==> config.mk <==
export PLATFORM = ihp-sg13g2
export DESIGN_NAME = gf_mult_loader
export DESIGN_NICKNAME = d
export VERILOG_FILES = /design/src/rtl/gf_pkg.sv /design/src/rtl/gf_mult_loader.sv
export SDC_FILE = /design/constraint.sdc
export NUM_CORES = 1
export LEC_CHECK = 0
export BUFFER_PORTS_ARGS = -buffer_cell sg13g2_buf_4
export CORE_ASPECT_RATIO = 1.1
export CORE_MARGIN = 24
export CORE_UTILIZATION = 45
export CTS_CLUSTER_DIAMETER = 40
export CTS_CLUSTER_SIZE = 4
export DETAILED_ROUTE_END_ITERATION = 10
export PLACE_DENSITY = 0.72
export SLEW_MARGIN = 15
export SYNTH_ARGS = -nofsm -noshare
export SYNTH_HDL_FRONTEND = slang
export SYNTH_SLANG_ARGS = --single-unit
==> constraint.sdc <==
create_clock -name clk -period 10.5 [get_ports clk]
set_input_delay 2.1 -clock clk [delete_from_list [all_inputs] [get_ports clk]]
set_output_delay 2.1 -clock clk [all_outputs]
set_load 0.05 [all_outputs]
==> src/rtl/gf_pkg.sv <==
// Shared constants and FSM state type for the GF(2^m) multiplier operand loader.
package gf_pkg;

  localparam int unsigned NUM_BITS  = 163;
  localparam int unsigned WORD_W    = 32;
  localparam int unsigned OP_W      = NUM_BITS + 1;
  localparam int unsigned NUM_WORDS = (OP_W + WORD_W - 1) / WORD_W;
  localparam int unsigned IN_CNT_W  = $clog2(2 * NUM_WORDS);
  localparam int unsigned OUT_CNT_W = $clog2(NUM_WORDS);

  typedef enum logic [1:0] {
    LOAD   = 2'd0,
    START  = 2'd1,
    WAIT   = 2'd2,
    UNLOAD = 2'd3
  } state_e;

endpackage

==> src/rtl/gf_mult_loader.sv <==
// Word-serial host bridge for a GF(2^m) multiplier: packs two operands from host
// words, launches the multiplier, then streams the product back word by word.
module gf_mult_loader #(
  parameter int unsigned NUM_BITS = gf_pkg::NUM_BITS,
  parameter int unsigned WORD_W   = gf_pkg::WORD_W
) (
  input  logic                clk,
  input  logic                rst,
  input  logic                in_valid,
  input  logic [WORD_W-1:0]   in_data,
  output logic                in_ready,
  output logic                out_valid,
  output logic [WORD_W-1:0]   out_data,
  output logic                out_last,
  input  logic                out_ready,
  output logic [NUM_BITS:0]   mult_a,
  output logic [NUM_BITS:0]   mult_b,
  output logic                mult_start,
  input  logic [NUM_BITS:0]   mult_product,
  input  logic                mult_done,
  output logic                busy
);
  import gf_pkg::*;

  localparam int unsigned OPND_W  = NUM_BITS + 1;
  localparam int unsigned N_WORDS = (OPND_W + WORD_W - 1) / WORD_W;
  localparam int unsigned ICNT_W  = $clog2(2 * N_WORDS);
  localparam int unsigned OCNT_W  = $clog2(N_WORDS);

  state_e              state_q, state_d;
  logic [ICNT_W-1:0]   in_cnt_q, in_cnt_d;
  logic [OCNT_W-1:0]   out_cnt_q, out_cnt_d;
  logic [OPND_W-1:0]   a_q, a_d, b_q, b_d, res_q, res_d;
  logic                in_ready_q, in_ready_d;
  logic                busy_q, busy_d;
  logic                start_q, start_d;
  logic                out_valid_q, out_valid_d;
  logic                out_last_q, out_last_d;
  logic [WORD_W-1:0]   out_data_q, out_data_d;
  logic                in_hs, out_hs;
  logic [ICNT_W-1:0]   load_idx;
  logic [OPND_W-1:0]   word_ext, word_mask;

  assign in_hs  = in_valid & in_ready_q;
  assign out_hs = out_valid_q & out_ready;

  // Position the incoming word; bits beyond the operand top fall off the shift.
  always_comb begin
    load_idx  = (in_cnt_q < ICNT_W'(N_WORDS)) ? in_cnt_q : in_cnt_q - ICNT_W'(N_WORDS);
    word_ext  = OPND_W'(in_data) << (32'(load_idx) * WORD_W);
    word_mask = OPND_W'({WORD_W{1'b1}}) << (32'(load_idx) * WORD_W);
  end

  always_comb begin
    state_d     = state_q;
    in_cnt_d    = in_cnt_q;
    out_cnt_d   = out_cnt_q;
    a_d         = a_q;
    b_d         = b_q;
    res_d       = res_q;
    in_ready_d  = 1'b1;
    busy_d      = 1'b0;
    start_d     = 1'b0;
    out_valid_d = 1'b0;
    out_last_d  = 1'b0;
    out_data_d  = '0;

    case (state_q)
      LOAD: begin
        if (in_hs) begin
          if (in_cnt_q < ICNT_W'(N_WORDS)) begin
            a_d = (a_q & ~word_mask) | word_ext;
          end else begin
            b_d = (b_q & ~word_mask) | word_ext;
          end
          if (in_cnt_q == ICNT_W'(2 * N_WORDS - 1)) begin
            in_cnt_d = '0;
            state_d  = START;
          end else begin
            in_cnt_d = in_cnt_q + ICNT_W'(1);
          end
        end
      end
      START: state_d = WAIT;
      WAIT: begin
        if (mult_done) begin
          res_d     = mult_product;
          out_cnt_d = '0;
          state_d   = UNLOAD;
        end
      end
      UNLOAD: begin
        if (out_hs) begin
          if (out_cnt_q == OCNT_W'(N_WORDS - 1)) begin
            out_cnt_d = '0;
            state_d   = LOAD;
          end else begin
            out_cnt_d = out_cnt_q + OCNT_W'(1);
          end
        end
      end
      default: state_d = LOAD;
    endcase

    // Outputs are registered, so they are decoded from the upcoming state.
    in_ready_d  = (state_d == LOAD);
    busy_d      = (state_d != LOAD);
    start_d     = (state_d == START);
    out_valid_d = (state_d == UNLOAD);
    out_last_d  = out_valid_d && (out_cnt_d == OCNT_W'(N_WORDS - 1));
    if (out_valid_d) begin
      out_data_d = WORD_W'(res_d >> (32'(out_cnt_d) * WORD_W));
    end
  end

  always_ff @(posedge clk or posedge rst) begin
    if (rst) begin
      state_q     <= LOAD;
      in_cnt_q    <= '0;
      out_cnt_q   <= '0;
      a_q         <= '0;
      b_q         <= '0;
      res_q       <= '0;
      in_ready_q  <= 1'b1;
      busy_q      <= 1'b0;
      start_q     <= 1'b0;
      out_valid_q <= 1'b0;
      out_last_q  <= 1'b0;
      out_data_q  <= '0;
    end else begin
      state_q     <= state_d;
      in_cnt_q    <= in_cnt_d;
      out_cnt_q   <= out_cnt_d;
      a_q         <= a_d;
      b_q         <= b_d;
      res_q       <= res_d;
      in_ready_q  <= in_ready_d;
      busy_q      <= busy_d;
      start_q     <= start_d;
      out_valid_q <= out_valid_d;
      out_last_q  <= out_last_d;
      out_data_q  <= out_data_d;
    end
  end

  assign in_ready   = in_ready_q;
  assign busy       = busy_q;
  assign mult_start = start_q;
  assign out_valid  = out_valid_q;
  assign out_last   = out_last_q;
  assign out_data   = out_data_q;
  assign mult_a     = a_q;
  assign mult_b     = b_q;

endmodule

==> results.tsv, run 1 <==
stage	metric	value	unit
power	PwrDens	147	nW/um2
timing	Fin. Hold Viols	0	
routing	Initial DRT Pass Iterations	5	
min_path	Hold Path Class	flop to flop	
logic_synthesis	Mean Syn Cell Area	28.5	um2
routing	WL per Instance	46.0	um
cts	CTS sink count	538	
routing	Metal4 wire length	469	um
floorplan	Initial Utilization	0.458	
finish	Final Util	0.661	
run_status	violations in the final reports	fanout limit	
logic_synthesis	synthesized net count	1592	
floorplan	io pins	566	
cts	CTS tree	done	
timing	pins over their fanout limit	1	
worst_setup_path	endpoint type of the worst setup path	flop	
timing	RSZ-0062 raised after global routing	no	
placed_design	placed cell count	2051	
logic_synthesis	cell area after synthesis	39700	um2
timing	Min Hold Slack	0.315	ns
placed_design	dpl ws	5.95	ns
finish	Net count, final	2445	
worst_setup_path	FF-to-FF setup slack	7.77	ns
timing	Slew Viols, Final	0	
routing	drt total wl	105	mm
logic_synthesis	Post-Syn Instances	1391	
routing	Vias per Instance	6.21	
worst_setup_path	CP required	10.75	ns
logic_synthesis	most common flop cell mapped by yosys	dfrbpq_1	
routing	initial drt markers	590	
finish	# diodes	0	
placed_design	placed wire-length estimate after detailed placement	81.1	mm
floorplan	n_taps	0	
cts	CTS max path bufs	4	
finish	fill count	3487	
cts	Post-CTS Repair Setup Buffers	0	
logic_synthesis	Seq/Total Area, Yosys	0.664	
placed_design	placed cell areas	47900	um2
logic_synthesis	Post-synth top cells	mux2_1, dfrbpq_1, nand2b_1, nand2_1, a22oi_1	
cts	TritonCTS buffer count	191	
global_route	global-route wire length before repair	148	mm
timing	sum of negative setup slack	0	ns
timing	Worst Tran Pin Value	0.418	ns
routing	WL Metal3	61.2	mm
cts	Worst-path clk slew	0.02	ns
logic_synthesis	most numerous cell in the Yosys netlist	mux2_1	
power	VDD IR max	3.03	mV
logic_synthesis	post-synthesis register bit count	538	
worst_setup_path	Max Fanout on Critical Path	8	
placed_design	GPL Wtd Cong	0.642	
cts	Hold Buf Count CTS	0	
floorplan	Die Span Y	360	um
logic_synthesis	Synth area leaders	dfrbpq_1, mux2_1, buf_8, a22oi_1, nand2b_1	
finish	final non-filler cell total	2276	
routing	via count	14100	
power	total power	8.40	mW
timing	Max-Slew Margin vs Limit	0.833	
global_route	gr ovfl total	0	
logic_synthesis	Netlist cell types	28	
worst_setup_path	Worst Path Arrival	4.47	ns
worst_setup_path	Worst setup SP type	input pin	
cts	H-Tree Depth	5	
finish	share of post-route cells with drive strength above 1	0.347	
floorplan	Die ar.	119000	um2
global_route	antenna violations before repair	0	
timing	min Tclk post-route	4.22	ns
finish	area grow syn2layout	44.3	%
timing	Final Skew	0.00949	ns
finish	post-route cell area	57300	um2
run	# Max-Cap Violations	0	
logic_synthesis	post-synth top area share	0.664	
cts	clk root buf	buf_16	
global_route	vias in the first global route	16200	
logic_synthesis	Warnings, synthesis	1	
timing	Final setup viols	0	
floorplan	number of core rows	81	
placed_design	IO Port Bufs	565	
timing	PnR worst setup slack	6.28	ns
logic_synthesis	cell taking the most area after synthesis	dfrbpq_1	
global_route	GRT Overall Usage	0.113	
timing	Max Clock Freq	237	MHz
cts	Worst-Skew Late Latency	0.39	ns
routing	Metal2 Wirelength	43.0	mm
power	leakage power	2530	nW
timing	period utilization	0.402	
routing	DRC violations left	0	
cts	post_cts resized	0	
floorplan	Die W	331	um
floorplan	Placeable Area	86700	um2
routing	Detail Route Antenna Nets	0	
run_status	status	finished, violations left	
worst_setup_path	Crit Path Category	input pin to flop	
global_route	largest net degree at the start of global routing	17	
==> per-layer routing <==
| layer | vias up | part of all wire | GRT usage |
|---|---|---|---|
| Metal1 | 7097 | - | - |
| Metal2 | 6927 | 0.41 | 0.212 |
| Metal3 | 113 | 0.58 | 0.236 |
| Metal4 | 2 | 0.0045 | 0 |
| Metal5 | - | 0.000057 | 0 |
==> registers in the layout (all words and copies together) (netlist names) <==
signal / count
mult_a: 164
mult_b: 164
res_q: 164
out_data: 32
in_cnt_q: 4
out_cnt_q: 3
state_q: 2
busy: 1
in_ready: 1
mult_start: 1
out_last: 1
out_valid: 1
==> layout by cell type, fill, tap and decap left out, drive strengths merged <==
cell | synthesis | routed
nand4 | 2 | 2
nand3b | 1 | 1
mux2 | 558 | 558
buf | 114 | 979
nor2 | 7 | 7
nand2 | 43 | 43
nor2b | 12 | 12
a22oi | 35 | 35
xor2 | 2 | 2
a21oi | 3 | 3
nand2b | 38 | 38
inv | 8 | 28
and2 | 2 | 2
o21ai | 12 | 12
nand3 | 3 | 3
nor3 | 3 | 3
a221oi | 4 | 4
dfrbpq | 538 | 538
or2 | 3 | 3
or3 | 1 | 1
xnor2 | 2 | 2
==> logic make-up after synthesis <==
group / synth area share
AO/OA/AOI/OAI: 0.0146
XOR/XNOR: 0.00146
buffers and inverters: 0.0397
flip-flops: 0.664
multiplexers: 0.255
AND/OR/NAND/NOR: 0.0254
==> power breakdown <==
group | internal [mW] | switching [mW] | total (mW)
clock | 2.83 | 0.936 | 3.77
sequential | 3.34 | 0.105 | 3.44
combinational | 0.596 | 0.592 | 1.19
total | 6.77 | 1.63 | 8.40
==> final timing paths <==
kind / startpoint / to / depth (start not counted)
min in group asynchronous: rst / mult_b[150]$_DFFE_PP0P_ / 2
max reg2reg: state_q[0]$_DFF_PP0_ / out_data[10]$_DFF_PP0_ / 12
max in group asynchronous: rst / mult_a[130]$_DFFE_PP0P_ / 10
min: res_q[67]$_DFF_PP0_ / res_q[67]$_DFF_PP0_ / 1
max: mult_done / out_data[10]$_DFF_PP0_ / 13
min reg2reg: res_q[67]$_DFF_PP0_ / res_q[67]$_DFF_PP0_ / 1
==> layout make-up <==
class	instances	area (um2)	share of cell area
flip-flops and latches	538	26400	0.460
inverters	8	45.4	0.000792
multi-input cells	731	11800	0.205
repair buffers	774	9720	0.170
clock inverters	20	120	0.00209
clock buffers	205	9300	0.162
==> worst max-delay path, stage by stage <==
cell and delay [ns]:
buf_4 0.08, nand3b_1 0.17, buf_1 0.25, buf_1 0.21, buf_1 0.23, buf_1 0.23, buf_1 0.24, buf_1 0.21
buf_1 0.24, mux2_1 0.22, mux2_1 0.12, a22oi_1 0.08, nand2_1 0.09
Note: power is estimated with default switching activity, not from simulation.
==> inputs of run 2 (changes only) <==
==> constraint.sdc (replaced) <==
create_clock -name clk -period 3.4 [get_ports clk]
set_input_delay 0.68 -clock clk [delete_from_list [all_inputs] [get_ports clk]]
set_output_delay 0.68 -clock clk [all_outputs]
set_load 0.05 [all_outputs]
==> results.tsv, run 2 (same netlist as run 1, synthesis figures left out) <==
stage	metric	value	unit
finish	most frequent cells in the layout	buf_4, mux2_1, dfrbpq_1	
worst_setup_path	CP max stage cell	buf_1	
run	# Max-Cap Violations	0	
placed_design	placed cell count	2061	
finish	multi-input logic area	11800	um2
worst_setup_path	endpoint type of the worst setup path	flop	
power	leakage power	2540	nW
global_route	global-route wire length before repair	147	mm
finish	Reg area	26400	um2
power	switching share of power	0.194	
worst_setup_path	Crit Path Category	input pin to flop	
power	Combinational Power Share	0.142	
global_route	gr ovfl total	0	
finish	area grow syn2layout	44.1	%
worst_setup_path	critical-path cell list	buf_4 > nand3b_1 > buf_1 > buf_1 > buf_1 > buf_1 > mux2_1 > mux2_1 > a22oi_1 > nand2_1	
worst_setup_path	Critical Path Most Common Cell	buf_1	
finish	share of post-route cells with drive strength above 1	0.347	
floorplan	n_taps	0	
timing	Final setup viols	0	
routing	WL per Instance	46.2	um
power	PwrDens	450	nW/um2
routing	Vias per Instance	6.22	
global_route	antenna violations before repair	0	
timing	min Tclk post-route	2.11	ns
routing	Initial DRT Pass Iterations	4	
cts	clk root buf	buf_16	
timing	period utilization	0.620	
run_status	violations in the final reports	fanout limit	
timing	PnR worst setup slack	1.29	ns
cts	Post-CTS Repair Setup Buffers	0	
placed_design	placed wire-length estimate after detailed placement	81.2	mm
min_path	HP Start	res_q[128]$_DFF_PP0_	
timing	pins over their fanout limit	1	
floorplan	Die W	331	um
cts	CTS sink count	538	
finish	# diodes	0	
cts	post_cts resized	0	
finish	final non-filler cell total	2279	
placed_design	dpl ws	0.894	ns
power	sequential share of power	0.414	
worst_setup_path	Max Fanout on Critical Path	8	
cts	Worst-path clk slew	0.02	ns
timing	Max Clock Freq	475	MHz
finish	Net count, final	2453	
timing	Final Skew	0.0131	ns
floorplan	io pins	566	
run_status	status	finished, violations left	
timing	RSZ-0062 raised after global routing	no	
worst_setup_path	Worst setup SP type	input pin	
cts	CTS tree	done	
power	VDD IR max	7.88	mV
routing	drt total wl	105	mm
worst_setup_path	Top delay family on crit path	buffers and inverters	
cts	H-Tree Depth	5	
power	Int Power	20.7	mW
placed_design	IO Port Bufs	565	
worst_setup_path	crit path from	mult_done	
cts	TritonCTS buffer count	189	
routing	via count	14200	
worst_setup_path	CP required	3.66	ns
power	clock share of power	0.444	
timing	Fin. Hold Viols	0	
routing	DRC violations left	0	
routing	initial drt markers	550	
floorplan	Initial Utilization	0.458	
floorplan	Die Span Y	360	um
floorplan	number of core rows	81	
global_route	vias in the first global route	16000	
finish	fill count	3485	
power	NetSw	5.00	mW
cts	Hold Buf Count CTS	0	
global_route	largest net degree at the start of global routing	17	
floorplan	Die ar.	119000	um2
timing	sum of negative setup slack	0	ns
floorplan	Placeable Area	86700	um2
cts	CTS max path bufs	4	
timing	Slew Viols, Final	0	
power	total power	25.7	mW
cts	Worst-Skew Late Latency	0.39	ns
worst_setup_path	Worst Path Arrival	2.36	ns
timing	Min Hold Slack	0.313	ns
worst_setup_path	R2R Path Start	state_q[0]$_DFF_PP0_	
placed_design	GPL Wtd Cong	0.652	
worst_setup_path	Largest stage delay, worst path	0.25	ns
finish	most common cell after layout, fill and taps aside	buf_4	
min_path	Hold Path Class	flop to flop	
routing	Detail Route Antenna Nets	0	
timing	Max-Slew Margin vs Limit	0.796	
timing	Worst Tran Pin Value	0.512	ns
global_route	GRT Overall Usage	0.113	
worst_setup_path	Buf/Inv on CP	5	
-- run 2: area by class of cell --
type                            instances  area share
Multi-Input combinational cell        731       0.206
Clock inverter                         17     0.00178
Inverter                                8    0.000856
Timing Repair Buffer                  784       0.171
Clock buffer                          201       0.159
Sequential cell                       538       0.461
-- run 2: through the flow --
step	util	instance area [um2]
5_1_grt	0.660	57200
3_5_place_dp	0.553	48000
4_1_cts	0.660	57200
2_1_floorplan	-	39700
6_report	0.660	57200
3_3_place_gp	0.553	48000
-- run 2: worst paths after layout --
check,depth (start not counted),slack [ns],endpoint
max in group asynchronous,6,1.87,res_q[110]$_DFF_PP0_
min,1,0.31,res_q[128]$_DFF_PP0_
min in group asynchronous,2,0.53,mult_b[124]$_DFFE_PP0P_
min reg2reg,1,0.31,res_q[128]$_DFF_PP0_
max,10,1.29,out_data[13]$_DFF_PP0_
max reg2reg,9,1.35,out_data[13]$_DFF_PP0_
-- run 2: power by group through the flow --
stage          Clock (mW)  Sequential [mW]  Combinational (mW)
6_report             11.4             10.6                3.65
5_1_grt              11.8             10.7                3.91
4_1_cts              11.5             10.7                3.64
3_5_place_dp            0             10.7                3.62
3_3_place_gp            0             10.7                3.52
2_1_floorplan           0             10.9                2.49
-- run 2: routing by layer --
metal,up-vias,wire [um],GRT usage
Metal2,6926,42200,0.208
Metal3,123,62000,0.239
Metal4,6,647,0.0000719
Metal5,-,379,0.00116
Metal1,7115,-,-
